--- config.mk ---
export PLATFORM = ihp-sg13g2
export DESIGN_NAME = cluster_expander
export DESIGN_NICKNAME = d
export VERILOG_FILES = /design/src/rtl/cluster_expander.sv
export SDC_FILE = /design/constraint.sdc
export NUM_CORES = 1
export LEC_CHECK = 0
export BUFFER_PORTS_ARGS = -buffer_cell sg13g2_buf_2
export CAP_MARGIN = 0
export CORE_MARGIN = 20
export CORE_UTILIZATION = 55
export DETAILED_ROUTE_END_ITERATION = 10
export GPL_TIMING_DRIVEN = 0
export HOLD_SLACK_MARGIN = 0.1
export PLACE_DENSITY = 0.81
export SYNTH_ARGS = -nofsm -noshare
export SYNTH_HDL_FRONTEND = slang
export SYNTH_SLANG_ARGS = --single-unit
--- constraint.sdc ---
create_clock -name clock -period 2.35 [get_ports clock]
set_clock_uncertainty 0.2 [all_clocks]
set_input_delay 0.47 -clock clock [delete_from_list [all_inputs] [get_ports clock]]
set_output_delay 0.47 -clock clock [all_outputs]
set_load 0.05 [all_outputs]
--- src/rtl/cluster_expander.sv ---
// cluster_expander: rebuilds the 384-pad S-bit mask from a stream of
// encoded clusters (address, valid, count), one mask per frame.
// Completed masks are held in an output register with a valid/ack
// handshake. Frames that finish while the held mask is still unacknowledged
// are dropped and counted in a saturating counter.
//
// Build option: define EXPAND_CNT_EN to set adr_i..adr_i+cnt_i per cluster.
// Without it only the seed bit adr_i is set and cnt_i is ignored.
module cluster_expander #(
  parameter int MXKEYS     = 384,
  parameter int MXKEYBITS  = 9,
  parameter int MXCNTB     = 3,
  parameter int MXCLUSTERS = 16,
  parameter int MXDROPB    = 8
) (
  input  logic                 clock,
  input  logic                 reset_n,
  input  logic                 vpf_i,
  input  logic [MXKEYBITS-1:0] adr_i,
  input  logic [MXCNTB-1:0]    cnt_i,
  input  logic                 frame_end_i,
  output logic [MXKEYS-1:0]    mask_o,
  output logic                 mask_valid_o,
  input  logic                 mask_ack_i,
  output logic [4:0]           nclusters_o,
  output logic                 overflow_o,
  output logic [MXDROPB-1:0]   drop_cnt_o
);

  localparam logic [4:0]         MAX_CLU  = 5'(MXCLUSTERS);
  localparam logic [MXDROPB-1:0] DROP_SAT = {MXDROPB{1'b1}};

  typedef enum logic [0:0] {
    ACCUM = 1'b0,
    FLUSH = 1'b1
  } state_t;

  // Range decode of one cluster into a pad mask. Bits past the last pad are
  // simply not represented, so a cluster near the top end is clipped.
  function automatic logic [MXKEYS-1:0] decode_cluster(
    input logic [MXKEYBITS-1:0] adr,
    input logic [MXCNTB-1:0]    cnt
  );
    logic [MXKEYS-1:0] m;
    int unsigned       lo;
    int unsigned       hi;
    m  = '0;
    lo = 32'(adr);
`ifdef EXPAND_CNT_EN
    hi = lo + 32'(cnt);
`else
    hi = lo + 32'(cnt & {MXCNTB{1'b0}});
`endif
    for (int i = 0; i < MXKEYS; i++) begin
      m[i] = ($unsigned(i) >= lo) && ($unsigned(i) <= hi);
    end
    return m;
  endfunction

  state_t              state_r;
  state_t              state_nxt_s;

  logic [MXKEYS-1:0]   acc_r;
  logic [4:0]          clu_cnt_r;
  logic                ovf_acc_r;

  logic [MXKEYS-1:0]   mask_r;
  logic                mask_valid_r;
  logic [4:0]          nclusters_r;
  logic                overflow_r;
  logic [MXDROPB-1:0]  drop_cnt_r;

  logic                used_s;
  logic                clu_add_s;
  logic                ovf_add_s;
  logic [MXKEYS-1:0]   dec_s;
  logic [MXKEYS-1:0]   final_mask_s;
  logic [4:0]          final_cnt_s;
  logic                final_ovf_s;
  logic                out_free_s;
  logic                load_s;
  logic                drop_s;
  logic                release_s;

  // Cluster qualification, final frame values and handshake decisions.
  always_comb begin
    used_s       = 1'b0;
    clu_add_s    = 1'b0;
    ovf_add_s    = 1'b0;
    dec_s        = decode_cluster(adr_i, cnt_i);
    final_mask_s = acc_r;
    final_cnt_s  = clu_cnt_r;
    final_ovf_s  = ovf_acc_r;
    out_free_s   = (~mask_valid_r) | mask_ack_i;
    load_s       = 1'b0;
    drop_s       = 1'b0;
    release_s    = 1'b0;
    state_nxt_s  = state_r;

    // The encoder's "none" code and any address past the last pad fail here.
    if (vpf_i && (32'(adr_i) < 32'(MXKEYS))) begin
      used_s = 1'b1;
    end else begin
      used_s = 1'b0;
    end

    if (used_s && (clu_cnt_r < MAX_CLU)) begin
      clu_add_s = 1'b1;
    end else begin
      clu_add_s = 1'b0;
    end
    ovf_add_s = used_s & ~clu_add_s;

    // The cluster arriving with frame_end_i still belongs to the closing frame.
    if (clu_add_s) begin
      final_mask_s = acc_r | dec_s;
      final_cnt_s  = clu_cnt_r + 5'd1;
    end else begin
      final_mask_s = acc_r;
      final_cnt_s  = clu_cnt_r;
    end
    final_ovf_s = ovf_acc_r | ovf_add_s;

    // FLUSH lasts one cycle; a frame_end_i in FLUSH closes a new (short) frame.
    case (state_r)
      ACCUM: begin
        if (frame_end_i) begin
          state_nxt_s = FLUSH;
        end else begin
          state_nxt_s = ACCUM;
        end
      end
      FLUSH: begin
        if (frame_end_i) begin
          state_nxt_s = FLUSH;
        end else begin
          state_nxt_s = ACCUM;
        end
      end
      default: begin
        state_nxt_s = ACCUM;
      end
    endcase

    if (frame_end_i) begin
      load_s    = out_free_s;
      drop_s    = ~out_free_s;
      release_s = 1'b0;
    end else begin
      load_s    = 1'b0;
      drop_s    = 1'b0;
      release_s = mask_ack_i & mask_valid_r;
    end
  end

  // State register.
  always_ff @(posedge clock or negedge reset_n) begin
    if (!reset_n) begin
      state_r <= ACCUM;
    end else begin
      state_r <= state_nxt_s;
    end
  end

  // Frame accumulator: collects clusters, clears whenever a frame closes.
  always_ff @(posedge clock or negedge reset_n) begin
    if (!reset_n) begin
      acc_r     <= '0;
      clu_cnt_r <= 5'd0;
      ovf_acc_r <= 1'b0;
    end else if (frame_end_i) begin
      acc_r     <= '0;
      clu_cnt_r <= 5'd0;
      ovf_acc_r <= 1'b0;
    end else begin
      acc_r     <= final_mask_s;
      clu_cnt_r <= final_cnt_s;
      ovf_acc_r <= final_ovf_s;
    end
  end

  // Output holding register with valid/ack handshake.
  always_ff @(posedge clock or negedge reset_n) begin
    if (!reset_n) begin
      mask_r       <= '0;
      mask_valid_r <= 1'b0;
      nclusters_r  <= 5'd0;
      overflow_r   <= 1'b0;
    end else if (load_s) begin
      mask_r       <= final_mask_s;
      mask_valid_r <= 1'b1;
      nclusters_r  <= final_cnt_s;
      overflow_r   <= final_ovf_s;
    end else if (release_s) begin
      mask_valid_r <= 1'b0;
    end
  end

  // Saturating count of frames discarded for backpressure.
  always_ff @(posedge clock or negedge reset_n) begin
    if (!reset_n) begin
      drop_cnt_r <= '0;
    end else if (drop_s && (drop_cnt_r != DROP_SAT)) begin
      drop_cnt_r <= drop_cnt_r + {{(MXDROPB-1){1'b0}}, 1'b1};
    end
  end

  assign mask_o       = mask_r;
  assign mask_valid_o = mask_valid_r;
  assign nclusters_o  = nclusters_r;
  assign overflow_o   = overflow_r;
  assign drop_cnt_o   = drop_cnt_r;

endmodule

== After elaboration in Yosys (flattened, before gate mapping) ==
Cells that the tools add are included.

* Register bits: 789
* Input port bits: 17
* Output and inout port bits: 399
* Word-level logic and storage cells: 1187

* Add/subtract/negate cells: 2
* Magnitude comparators: 769
* Eq/ne operators: 1
* Multiplexer cells: 12
* Bitwise gates (word level): 8
* Reductions and logical operators: 387

{| class="wikitable"
|+ Operators with widths
! cell !! count
|-
| $ge 8x9->1 const A || 128
|-
| $ge 9x9->1 const A || 128
|-
| $le 8x9->1 const A || 128
|-
| $le 9x9->1 const A || 128
|-
| $mux 384 || 2
|-
| $ge 7x9->1 const A || 64
|-
| $le 7x9->1 const A || 64
|-
| $logic_and 1x1->1 || 386
|-
| $or 384x384->384 || 1
|-
| $ge 6x9->1 const A || 32
|-
| $le 6x9->1 const A || 32
|-
| $ge 5x9->1 const A || 16
|-
| $le 5x9->1 const A || 16
|-
| $ge 4x9->1 const A || 8
|-
| $le 4x9->1 const A || 8
|-
| $ge 3x9->1 const A || 4
|-
| $le 3x9->1 const A || 4
|-
| $ge 1x9->1 const A || 2
|-
| $ge 2x9->1 const A || 2
|-
| $le 2x9->1 const A || 2
|-
| $mux 5 || 2
|-
| $le 1x9->1 const A || 1
|-
| $lt 9x9->1 const B || 1
|-
| $add 8x1->8 const B || 1
|-
| other kinds (8) || 19
|}

== Longest topological paths before layout ==
Gate-level depths: netlist of the first run.

* Depth in word-level cells: 9
* Gate-level depth with buffers: 8
* Depth with buffers taken out: 4

== Worst setup path before layout of the first run ==
Ideal clock, no wire load.

* Path type: input to register
* Start point: in adr_i[8]
* End point: reg mask_r[109] (netlist: mask_o[109])
* Setup time: 0.123 ns
* Arrival time: 1.334 ns
* Data required time: 2.027 ns
* Slack: 0.693 ns
* Stages on the path: 8
* Path buffers: 4
* Cell sequence: buf_4 -> and2_1 -> buf_8 -> nor4_2 -> buf_8 -> buf_16 -> a21oi_2 -> a21oi_2

* Cells in the longest elaborated chain, start to end: 6
* Elaborated cells on any way between the ends: 10
* Classes of those cells: order compare: 3; mux: 3; bitwise: 1; reduce/logical: 3

{| class="wikitable"
|+ RTL lines
! element !! RTL line !! source
|-
| start: declaration || 19 || <nowiki>input logic [MXKEYBITS-1:0] adr_i,</nowiki>
|-
| $lt 9x9->1 || 101 || <nowiki>if (vpf_i && (32'(adr_i) < 32'(MXKEYS))) begin</nowiki>
|-
| $logic_and 1x1->1 || 101 ||
|-
| $mux 1 || 101 ||
|-
| $logic_and 1x1->1 || 107 || <nowiki>if (used_s && (clu_cnt_r < MAX_CLU)) begin</nowiki>
|-
| $mux 1 || 107 ||
|-
| $mux 384 * || 115 || <nowiki>if (clu_add_s) begin</nowiki>
|-
| end signal: assignment || 190 || <nowiki>mask_r <= final_mask_s;</nowiki>
|-
| end: declaration || 67 || <nowiki>logic [MXKEYS-1:0] mask_r;</nowiki>
|}

Every way passes the cells marked *; elsewhere a longest branch is shown, timed or not.
A chain may end at the register's enable or synchronous reset.

== Worst setup path in the final report of the first run ==
* Start point: reg clu_cnt_r[4]
* End point: reg acc_r[46]

* Cells in the longest elaborated chain, start to end: 5

{| class="wikitable"
|+ RTL lines
! element !! RTL line !! source
|-
| start: declaration || 64 || <nowiki>logic [4:0] clu_cnt_r;</nowiki>
|-
| start signal: assignment || 177 || <nowiki>clu_cnt_r <= final_cnt_s;</nowiki>
|-
| $lt 5x5->1 || 107 ||
|-
| $logic_and 1x1->1 || 107 ||
|-
| $mux 1 || 107 ||
|-
| $mux 384 || 115 ||
|-
| $mux 384 || 171 || <nowiki>end else if (frame_end_i) begin</nowiki>
|-
| end signal: assignment || 176 || <nowiki>acc_r <= final_mask_s;</nowiki>
|-
| end: declaration || 63 || <nowiki>logic [MXKEYS-1:0] acc_r;</nowiki>
|}

No other way between the ends.

==> results of run 1 <==
[power by group]
group / total [mW] / switching [mW] / internal (mW)
combinational: 3.49 / 2.64 / 0.859
sequential: 19.3 / 0.284 / 19.0
clock: 12.0 / 4.06 / 7.99
total: 34.8 / 6.98 / 27.8
[flip-flops by register name, indices dropped and copies added (netlist names)]
register / cells
acc_r: 384
mask_o: 384
drop_cnt_o: 8
clu_cnt_r: 5
nclusters_o: 5
mask_valid_o: 1
overflow_o: 1
ovf_acc_r: 1
[logic make-up (layout without fill, tap and decap cells)]
kind of cell | Yosys count | after routing | synth area share (%)
AOI/OAI and AO/OA | 781 | 781 | 12.9
xor gates and xnor gates | 4 | 4 | 0.0996
buffers and inverters | 286 | 1238 | 5.06
DFF | 789 | 789 | 66.3
muxes | 67 | 67 | 2.08
and+or+nand+nor | 963 | 963 | 13.5
[layout make-up]
class / instances / area (um^2)
Sequential cell: 789 / 38700
Fill cell: 4368 / 33000
Multi-Input combinational cell: 1815 / 16700
Timing Repair Buffer: 822 / 7380
Clock buffer: 130 / 5880
Buffer: 268 / 2850
Inverter: 18 / 98.0
[metrics by stage]
step / setup TNS (ns) / hold WS (ns) / instances / setup slack (ns) / util (%)
after detailed placement: -49.19 / 0.0744 / 3632 / -0.416 / 61.6
final: 0 / 0.0972 / 3842 / 0.0355 / 68.4
after CTS: 0 / 0.100 / 3835 / 0.00226 / 68.4
after floorplan: 0 / 0.0613 / 2890 / 0.693 / -
after global routing: 0 / 0.102 / 3842 / 0.00257 / 68.4
after global placement: -5986.15 / 0.0714 / 3294 / -7.97 / 59.3
[cells in the mapped netlist (15+ instances only)]
cell type / number
a21oi_2: 40
buf_4: 42
a21oi_1: 608
nor2_1: 663
nor2_2: 35
nand2_1: 25
nand2b_1: 80
a21o_1: 64
nor3_2: 15
inv_1: 18
buf_8: 20
buf_2: 90
buf_1: 113
nor3_1: 69
dfrbpq_1: 789
o21ai_1: 65
nor4_1: 25
mux2_1: 67
[how the worst max path moves through the flow]
stage                   to  slack, ns    startpoint
2_1_floorplan  mask_o[109]       0.69      adr_i[8]
3_3_place_gp   mask_o[128]      -7.97       reset_n
3_5_place_dp   mask_o[109]      -0.42         vpf_i
4_1_cts          acc_r[27]      0.002  clu_cnt_r[4]
5_1_grt        mask_o[130]      0.003  clu_cnt_r[4]
6_report         acc_r[46]       0.04  clu_cnt_r[4]
[per-layer routing]
layer   share of wire (%)  GRT usage, %  vias up
Metal1                  -             -    12300
Metal2                 43          38.6    13600
Metal3                 44          27.9     1903
Metal4                 12          4.42      152
Metal5                1.3         0.601        -
[worst register-to-register path, delay by kind of cell (launching register included)]
kind,cells,stage delay (ns)
AO/OA/AOI/OAI,1,0.18
buffers and inverters,7,1.10
flip-flops,1,0.18
AND/OR/NAND/NOR,3,0.53
[what timing repair did]
| item | in CTS | in global routing |
|---|---|---|
| setup buffers | 3 | 6 |
| resized for setup | 6 | 15 |
| cloned | 0 | 0 |
| setup endpoints to repair | 74 | 111 |
| pin swaps | 2 | 3 |
| hold endpoints to repair | 70 | 0 |
| hold buffers | 70 | 0 |
==> summary.txt, run 1 <==
Worst hold path
  • Hold-critical path depth: 2
  • Worst Hold End: nclusters_o[3]
  • Hold WC Path Type: register to register
  • Worst Min Path Start: nclusters_o[3]

Drt
  • Mean routed wirelength per cell: 48.2 um
  • Via count: 27.9k
  • WL Metal4: 22,100 um
  • Routed Antenna Nets: 0
  • Wl on Metal2: 79,100 um
  • Initial DRC Count: 2,899
  • Routed vias/inst: 7.26
  • Post-Route WL: 185,000 um
  • TritonRoute pass-1 iters: 5
  • Drt drc: 0
  • Metal3 wire length: 81,600 um

Timing
  • Max-fanout violation count: 1
  • Slew margin rel.: 70.8%
  • Fin. max-slew vios: 0
  • # setup viols final: 0
  • RSZ-0062 raised after global routing: no
  • Final period util: 98.5%
  • Actual slew at the worst max-slew pin: 0.733 ns
  • Fmax: 432 MHz
  • Min Tclk post-route: 2.31 ns
  • Hold Fails Final Rpt: 0

Setup path
  • Critical path data arrival time: 2.33 ns
  • WP buf/inv: 7
  • Crit Path Class: register to register
  • R2r setup slk: 0.04 ns
  • FF-to-FF path depth: 11
  • Worst Setup Start Kind: register
  • Worst EP required: 2.36 ns
  • Worst Path Max Fanout: 8
  • Most numerous cell on the critical path: buf_8
  • Worst-path cell chain: buf_8, nand2b_2, buf_8, buf_1, buf_16, buf_1, nor4_2, buf_8, buf_2, a21oi_1, nor2_1
  • Levels on crit path: 11
  • Slowest stage delay, CP: 0.31 ns
  • CP max-delay cell: nor4_2
  • CP top delay family: buffers and inverters
  • Worst reg2reg endpoint: acc_r[46]
  • Crit end category: register
  • Reg2reg start: clu_cnt_r[4]

Die
  • Die W: 366 um
  • Row cnt: 85
  • Core area: 105,000 um^2
  • Die Y-Extent: 366 um
  • # IOs: 416
  • Die area: 134,000 um^2
  • Well Taps: 0
  • Initial core utilization: 55.8%

Cells and area
  • Fraction of layout cells with a size suffix above 1: 21.2%
  • Area grow syn2layout: 22.7%
  • Post-layout instance area: 71,600 um^2
  • Most common cell after layout, fill and taps aside: dfrbpq_1
  • Nets: 3,847
  • Most frequent cells in the layout: dfrbpq_1, nor2_1, a21oi_1
  • # diodes: 0

Synthesis
  • Primary FF master, synth: dfrbpq_1
  • Mean post-synth cell area: 20.2 um^2
  • Cell Area, Synth: 58,300 um^2
  • Synth cell types: 33
  • Register area share after synthesis: 66.3%
  • Flops & latches, synth: 789
  • Synth warn: 1
  • Synth top area share: 66.3%
  • Top post-synthesis cells by area: dfrbpq_1, a21oi_1, nor2_1
  • Leading area contributor after synthesis: dfrbpq_1
  • Post-Syn Instances: 2,890
  • Post-Syn Nets: 2,907

Global routing
  • Pin count of the biggest net entering global routing: 17
  • Vias in the first global route: 27.2k
  • Congestion Overflow GR: 0
  • Global-route wire length before repair: 252,000 um
  • Total track usage: 17.5%
  • Initial antenna violation count: 0

Clock tree
  • CTS Buffer Depth: 3
  • Worst skew pair latency: 0.35 ns
  • Sink Count: 789
  • CTS root buf: buf_16
  • Number of H-tree levels: 4
  • Reg clk slew, reported paths: 0.03 ns
  • TritonCTS Buffers: 116
  • CTS tree: built

Pwr
  • LEAKAGE: 2670 nW
  • Power Total: 34.8 mW
  • Peak VDD IR: 0.0146 V
  • Pwr/cell area: 486 nW/um^2

Place
  • Placed inst area: 64,400 um^2
  • Dpl hpwl: 142,000 um
  • GPL Wtd Cong: 0.579
  • IO Port Bufs: 404

Outcome
  • Failing checks: fanout limit
  • Run status: finished, violations left

Flow run
  • Max cap viols: 0
Power figures use the tool's default switching activity.
==> run 2: changes to the inputs <==
--- a/config.mk
+++ b/config.mk
@@ -13,6 +13,7 @@
 export GPL_TIMING_DRIVEN = 0
 export HOLD_SLACK_MARGIN = 0.1
 export PLACE_DENSITY = 0.81
+export REMOVE_ABC_BUFFERS = 1
 export SYNTH_ARGS = -nofsm -noshare
 export SYNTH_HDL_FRONTEND = slang
 export SYNTH_SLANG_ARGS = --single-unit
==> run 2 against run 1 <==
Global-route usage decreased by 3.5 points; final area decreased by 1.0%; the flow finishes with violations (fanout limit, setup timing); largest power group unchanged; largest cell class unchanged; non-clock buffer count decreased by 99; combinational power decreased by 8.9%; die area unchanged; total power decreased by 0.89%.
==> summary.txt, run 2 (synthesized netlist as in run 1, its figures left out) <==
Place
  • IO Port Bufs: 412 (was 404)
  • GPL Wtd Cong: 0.554 (was 0.579)
  • Dpl hpwl: 109,000 um (was 142,000 um)
  • Placed inst area: 62,400 um^2 (was 64,400 um^2)
  • DP Cell Count: 3,481 (was 3,632)

Pwr
  • Clock power share: 34.9% (was 34.6%)
  • Sw frac: 19.6% (was 20.1%)
  • Power Total: 34.5 mW (was 34.8 mW)
  • Reg power frac: 55.9% (was 55.3%)
  • Internal power: 27.7 mW (was 27.8 mW)
  • Comb power frac: 9.2% (was 10.0%)
  • Peak VDD IR: 0.0106 V (was 0.0146 V)
  • Pwr/cell area: 487 nW/um^2 (was 486 nW/um^2)
  • LEAKAGE: 2690 nW (was 2670 nW)
  • Sw Pwr: 6.76 mW (was 6.98 mW)

Drt
  • WL Metal4: 5920 um (was 22,100 um)
  • Metal3 wire length: 68,000 um (was 81,600 um)
  • Drt drc: 0 (unchanged)
  • Wl on Metal2: 74,000 um (was 79,100 um)
  • Routed vias/inst: 6.76 (was 7.26)
  • TritonRoute pass-1 iters: 4 (was 5)
  • Initial DRC Count: 1,592 (was 2,899)
  • Via count: 25.3k (was 27.9k)
  • Routed Antenna Nets: 0 (unchanged)
  • Highest routed layer: Metal5 (unchanged)
  • Mean routed wirelength per cell: 39.6 um (was 48.2 um)
  • Post-Route WL: 148,000 um (was 185,000 um)

Timing
  • Fin. max-slew vios: 0 (unchanged)
  • RSZ-0062 raised after global routing: yes (was no)
  • Min Tclk post-route: 2.37 ns (was 2.31 ns)
  • Slew margin rel.: 75.6% (was 70.8%)
  • Actual slew at the worst max-slew pin: 0.613 ns (was 0.733 ns)
  • Final period util: 101% (was 98.5%)
  • # setup viols final: 2 (was 0)
  • Fmax: 422 MHz (was 432 MHz)
  • Setup TNS: -0.0235 ns (was 0 ns)
  • Hold Fails Final Rpt: 0 (unchanged)
  • Max-fanout violation count: 1 (unchanged)
  • Final Worst Setup Slack: -0.0224 ns (was 0.0355 ns)

Cells and area
  • Number of non-filler instances in the completed layout: 3,743 (was 3,842)
  • Post-layout instance area: 70,800 um^2 (was 71,600 um^2)
  • # diodes: 0 (unchanged)
  • Most common cell after layout, fill and taps aside: dfrbpq_1 (unchanged)
  • Fraction of layout cells with a size suffix above 1: 19.8% (was 21.2%)
  • Nets: 3,748 (was 3,847)
  • Most frequent cells in the layout: dfrbpq_1, nor2_1, a21oi_1 (unchanged)
  • Area grow syn2layout: 21.5% (was 22.7%)

Global routing
  • Total track usage: 14.0% (was 17.5%)
  • Vias in the first global route: 25.6k (was 27.2k)
  • Congestion Overflow GR: 0 (unchanged)
  • Initial antenna violation count: 0 (unchanged)
  • Pin count of the biggest net entering global routing: 17 (unchanged)
  • Global-route wire length before repair: 212,000 um (was 252,000 um)

Clock tree
  • Reg clk slew, reported paths: 0.02 ns (was 0.03 ns)
  • CTS tree: built (unchanged)
  • CTS root buf: buf_16 (unchanged)
  • TritonCTS Buffers: 116 (unchanged)
  • Number of H-tree levels: 4 (unchanged)
  • CTS Buffer Depth: 3 (unchanged)
  • Sink Count: 789 (unchanged)
  • Worst skew pair latency: 0.35 ns (about the same)

Die
  • Well Taps: 0 (unchanged)
  • Die area: 134,000 um^2 (unchanged)
  • Core area: 105,000 um^2 (unchanged)
  • Initial core utilization: 55.8% (unchanged)
  • Row cnt: 85 (unchanged)
  • # IOs: 416 (unchanged)
  • Die Y-Extent: 366 um (unchanged)
  • Die W: 366 um (unchanged)

Setup path
  • Crit end category: register (unchanged)
  • Worst Path Max Fanout: 8 (unchanged)
  • Crit Path Class: input port to register (was register to register)
  • Worst-path cell chain: buf_2, buf_1, nand2b_1, buf_1, nor2_1, buf_1, a21oi_1, a21oi_1 (was buf_8, nand2b_2, buf_8, buf_1, buf_16, buf_1, nor4_2, buf_8, buf_2, a21oi_1, nor2_1)
  • Slowest stage delay, CP: 0.41 ns (was 0.31 ns)
  • Worst EP required: 2.37 ns (was 2.36 ns)
  • Worst Setup Start Kind: input port (was register)
  • CP max-delay cell: buf_1 (was nor4_2)
  • R2r setup slk: 0.12 ns (was 0.04 ns)
  • Most numerous cell on the critical path: buf_1 (was buf_8)
  • Critical path data arrival time: 2.39 ns (was 2.33 ns)

Flow run
  • Max cap viols: 0 (unchanged)

Worst hold path
  • Hold WC Path Type: register to register (unchanged)

Outcome
  • Run status: finished, violations left (unchanged)
  • Failing checks: fanout limit, setup timing (was fanout limit)
run 2: cell types whose count changed in the layout (fill, tap and decap cells not counted), moves of 19 or more:
cell / before / now
nor4_1: 25 / 6
buf_4: 43 / 2
dlygate4sd3_1: 70 / 114
buf_2: 515 / 466
nor4_2: 10 / 29
buf_1: 439 / 401
run 2: repair_timing:
item                                    CTS  global route
hold endpoints to repair                115             0
pin swaps                                 9             6
hold buffers                            114             0
setup buffers                            15             7
endpoints found under the setup margin  514           283
resized for setup                        44            40
run 2: power groups by stage:
stage | clock, mW | combinational (mW) | sequential (mW)
global route | 12.4 | 3.35 | 19.3
global placement | 0 | 3.50 | 20.0
detailed placement | 0 | 3.12 | 19.4
floorplan | 0 | 0.961 | 20.5
finish | 12.0 | 3.18 | 19.3
CTS | 12.0 | 3.16 | 19.3
run 2: layer usage:
| layer | up-vias | track usage, % |
|---|---|---|
| Metal1 | 12000 | - |
| Metal4 | 12 | 0.532 |
| Metal2 | 12500 | 33.4 |
| Metal5 | - | 0 |
| Metal3 | 788 | 23.0 |
run 2: final cells by class:
class	instances	area, um^2
clock buffers	130	5880
fillers	4448	33700
inverters	18	98.0
multi-input cells	1815	17000
flip-flops and latches	789	38700
repair buffers	991	9220
run 2: final timing paths:
check                        startpoint     endpoint  cells past startpoint
max                            adr_i[5]  mask_o[296]                      8
min                          acc_r[281]   acc_r[281]                      2
max reg2reg                clu_cnt_r[4]    acc_r[50]                      7
min reg2reg                  acc_r[281]   acc_r[281]                      2
max in group asynchronous       reset_n  mask_o[274]                      7
min in group asynchronous       reset_n  mask_o[223]                      3
run 2: stage by stage:
step	setup WS [ns]	utilization [%]	hold WS (ns)
3_3_place_gp	-11.18	56.6	0.0706
2_1_floorplan	-5.17	-	0.0602
6_report	-0.0224	67.7	0.0977
4_1_cts	0.000794	67.5	0.100
3_5_place_dp	-1.33	59.7	0.0738
5_1_grt	-0.0250	67.7	0.109
run 2: critical path: cells and delay by family:
family	cells	cell delay [ns]
AND/OR/NAND/NOR	2	0.63
AO/OA/AOI/OAI	2	0.32
buffers and inverters	4	0.98
==> run 3: changes to the inputs <==
--- a/config.mk
+++ b/config.mk
@@ -5,6 +5,7 @@
 export SDC_FILE = /design/constraint.sdc
 export NUM_CORES = 1
 export LEC_CHECK = 0
+export ABC_AREA = 1
 export BUFFER_PORTS_ARGS = -buffer_cell sg13g2_buf_2
 export CAP_MARGIN = 0
 export CORE_MARGIN = 20
==> run 3 against run 2 <==
The run still ends with fanout limit, setup timing unresolved; highest routed layer unchanged; sequential power decreased by 2%; final cell count rose by 11%; critical path depth grew 6; flip-flop and latch count did not move; count of clock-buffer cells in the layout unchanged; critical path type unchanged; first-iteration DRC count decreased by 4.1%; via count increased by 1.9%; setup slack lost 0.034 ns; non-clock buffer count decreased by 58; sequential share of layout area down 0.55 points; total power fell by 3.7%.
==> summary.txt, run 3 <==
Synthesis
  • Top-count cell post-synth: dfrbpq_1 (unchanged)
  • Post-Syn Instances: 3,279 (was 2,890)
  • Mean post-synth cell area: 18.0 um^2 (was 20.2 um^2)
  • Primary FF master, synth: dfrbpq_1 (unchanged)
  • Synth warn: 1 (unchanged)
  • Leading area contributor after synthesis: dfrbpq_1 (unchanged)
  • Top post-synthesis cells by area: dfrbpq_1, nand2_1, a21oi_1 (was dfrbpq_1, a21oi_1, nor2_1)
  • Register area share after synthesis: 65.4% (was 66.3%)
  • Synth top area share: 65.4% (was 66.3%)
  • Synth cell types: 26 (was 33)
  • Most frequent cells after synthesis: dfrbpq_1, nand2_1, nor2_1 (was dfrbpq_1, nor2_1, a21oi_1)
  • Cell Area, Synth: 59,100 um^2 (was 58,300 um^2)
  • Flops & latches, synth: 789 (unchanged)

Timing
  • Max-fanout violation count: 1 (unchanged)
  • # setup viols final: 9 (was 2)
  • Setup TNS: -0.267 ns (was -0.0235 ns)
  • Hold Fails Final Rpt: 0 (unchanged)
  • RSZ-0062 raised after global routing: no (was yes)
  • Final period util: 102% (was 101%)
  • Min Tclk post-route: 2.41 ns (was 2.37 ns)
  • Hold_ws: 0.0905 ns (was 0.0977 ns)
  • Actual slew at the worst max-slew pin: 0.737 ns (was 0.613 ns)
  • Final Worst Setup Slack: -0.0563 ns (was -0.0224 ns)
  • Slew margin rel.: 70.6% (was 75.6%)
  • Fmax: 416 MHz (was 422 MHz)
  • Fin. max-slew vios: 0 (unchanged)

Setup path
  • R2r setup slk: 0.18 ns (was 0.12 ns)
  • FF-to-FF path depth: 12 (was 7)
  • Crit Path Class: input port to register (unchanged)
  • Critical Path End: mask_o[150] (was mask_o[296])
  • Worst reg2reg endpoint: mask_o[154] (was acc_r[50])
  • Critical path data arrival time: 2.48 ns (was 2.39 ns)
  • Launch point of the worst path: frame_end_i (was adr_i[5])
  • Reg2reg start: clu_cnt_r[4] (unchanged)
  • Worst Path Max Fanout: 8 (unchanged)
  • Worst EP required: 2.43 ns (was 2.37 ns)
  • Crit end category: register (unchanged)
  • Worst Setup Start Kind: input port (unchanged)

Outcome
  • Run status: finished, violations left (unchanged)
  • Failing checks: fanout limit, setup timing (unchanged)

Place
  • Dpl hpwl: 104,000 um (was 109,000 um)
  • IO Port Bufs: 412 (unchanged)
  • Post-place setup slack: -1.97 ns (was -1.33 ns)
  • Placed inst area: 63,300 um^2 (was 62,400 um^2)
  • GPL Wtd Cong: 0.587 (was 0.554)
  • DP Cell Count: 3,876 (was 3,481)

Global routing
  • Global-route wire length before repair: 207,000 um (was 212,000 um)
  • Total track usage: 13.3% (was 14.0%)
  • Pin count of the biggest net entering global routing: 17 (unchanged)
  • Busiest grt layer: Metal2 (unchanged)
  • Metal2 global-route usage: 32.1% (was 33.4%)
  • Initial antenna violation count: 0 (unchanged)
  • Vias in the first global route: 26.0k (was 25.6k)
  • Global routing usage on Metal3: 21.5% (was 23.0%)
  • Metal4 GRT Util: 0.567% (was 0.532%)
  • Congestion Overflow GR: 0 (unchanged)

Cells and area
  • Post-layout util: 68.0% (was 67.7%)
  • Most common cell after layout, fill and taps aside: dfrbpq_1 (unchanged)
  • Most frequent cells in the layout: dfrbpq_1, nand2_1, nor2_1, buf_2, a21oi_1 (was dfrbpq_1, nor2_1, a21oi_1)
  • Multi-input gate area: 16,600 um^2 (was 17,000 um^2)
  • Register cell area after layout: 38,700 um^2 (unchanged)
  • Number of non-filler instances in the completed layout: 4,137 (was 3,743)
  • Post-layout instance area: 71,600 um^2 (was 70,800 um^2)
  • Nets: 4,141 (was 3,748)
  • Fraction of layout cells with a size suffix above 1: 16.4% (was 19.8%)
  • Area grow syn2layout: 21.1% (was 21.5%)
  • Fill count: 4,557 (was 4,448)

Drt
  • Wl on Metal2: 71,900 um (was 74,000 um)
  • Initial DRC Count: 1,527 (was 1,592)
  • TritonRoute pass-1 iters: 4 (unchanged)
  • Routed vias/inst: 6.23 (was 6.76)
  • WL Metal4: 5560 um (was 5920 um)
  • Mean routed wirelength per cell: 34.4 um (was 39.6 um)
  • Via count: 25.8k (was 25.3k)
  • Metal3 wire length: 64,600 um (was 68,000 um)
  • Post-Route WL: 142,000 um (was 148,000 um)
  • Drt drc: 0 (unchanged)
  • Routed Antenna Nets: 0 (unchanged)

Clock tree
  • TritonCTS Buffers: 116 (unchanged)
  • CTS tree: built (unchanged)
  • Sink Count: 789 (unchanged)
  • Worst skew pair latency: 0.40 ns (was 0.35 ns)
  • Number of H-tree levels: 4 (unchanged)
  • CTS root buf: buf_16 (unchanged)
  • CTS Buffer Depth: 3 (unchanged)
  • Reg clk slew, reported paths: 0.02 ns (about the same)

Pwr
  • LEAKAGE: 2680 nW (was 2690 nW)
  • Pwr/cell area: 464 nW/um^2 (was 487 nW/um^2)
  • Power Total: 33.2 mW (was 34.5 mW)
  • Peak VDD IR: 0.00957 V (was 0.0106 V)

Worst hold path
  • Hold WC Path Type: register to register (unchanged)

Flow run
  • Max cap viols: 0 (unchanged)

Die
  • Core area: 105,000 um^2 (about the same)
  • Initial core utilization: 56.2% (was 55.8%)
  • # IOs: 416 (unchanged)
  • Well Taps: 0 (unchanged)
  • Die Y-Extent: 368 um (was 366 um)
  • Die area: 135,000 um^2 (was 134,000 um^2)
  • Row cnt: 85 (unchanged)
  • Die W: 368 um (was 366 um)
-- run 3: cell count changes in the layout (fill, tap and decap cells not counted), moves of 64 or more --
cell,change
nand2_1,+606
inv_1,+227
nor2_1,-224
a21oi_1,-179
and2_1,+136
nand3_1,+93
o21ai_1,+68
mux2_1,-67
a21o_1,-64
-- run 3: routing by layer --
| metal | vias to the layer above | part of all wire [%] |
|---|---|---|
| Metal4 | 10 | 3.9 |
| Metal2 | 12400 | 51 |
| Metal3 | 741 | 45 |
| Metal5 | - | 0.13 |
| Metal1 | 12700 | - |
-- run 3: critical path, cell delays in order --
cell and delay, ns:
buf_4 0.13, buf_8 0.11, inv_4 0.06, buf_4 0.11
buf_2 0.12, a21oi_2 0.12, buf_2 0.19, buf_1 0.18
buf_1 0.21, buf_2 0.18, buf_1 0.19, buf_1 0.21
nand3_1 0.11, nor2b_1 0.08
-- run 3: final cells by class --
cell class / count / area share, %
Multi-Input combinational cell: 2020 / 23.2
Timing Repair Buffer: 933 / 12.5
Sequential cell: 789 / 54.0
Inverter: 264 / 2.07
Antenna cell: 1 / 0.00761
Clock buffer: 130 / 8.21
-- run 3: worst min-delay path by stage --
stage / from / end / depth (start not counted) / slack, ns
final: mask_o[135] / mask_o[135] / 2 / 0.09
after global routing: adr_i[2] / acc_r[274] / 6 / 0.10
after CTS: acc_r[219] / acc_r[219] / 2 / 0.10
after detailed placement: mask_o[197] / mask_o[197] / 2 / 0.08
after global placement: mask_o[383] / mask_o[383] / 2 / 0.08
after floorplan: acc_r[100] / acc_r[100] / 2 / 0.07
-- run 3: cell families (layout without fill, tap and decap cells) --
| kind of cell | count (synthesis) | count (layout) | synth area share (%) |
|---|---|---|---|
| AO/OA/AOI/OAI | 563 | 563 | 8.65 |
| XOR/XNOR | 8 | 8 | 0.197 |
| buffers and inverters | 470 | 1327 | 6.54 |
| flip-flops | 789 | 789 | 65.4 |
| other | 0 | 1 | 0 |
| AND/OR/NAND/NOR | 1449 | 1449 | 19.2 |
-- run 3: report_power, final --
part | internal [mW] | switching (mW)
Clock | 7.98 | 3.99
Sequential | 18.7 | 0.207
Combinational | 0.557 | 1.76
-- run 3: what timing repair did --
action | in CTS | in global routing
hold buffers | 115 | 18
setup buffers | 3 | 0
pin swaps | 2 | 0
gates resized for setup | 64 | 13
setup endpoints to repair | 616 | 62
endpoints found under the hold margin | 115 | 24
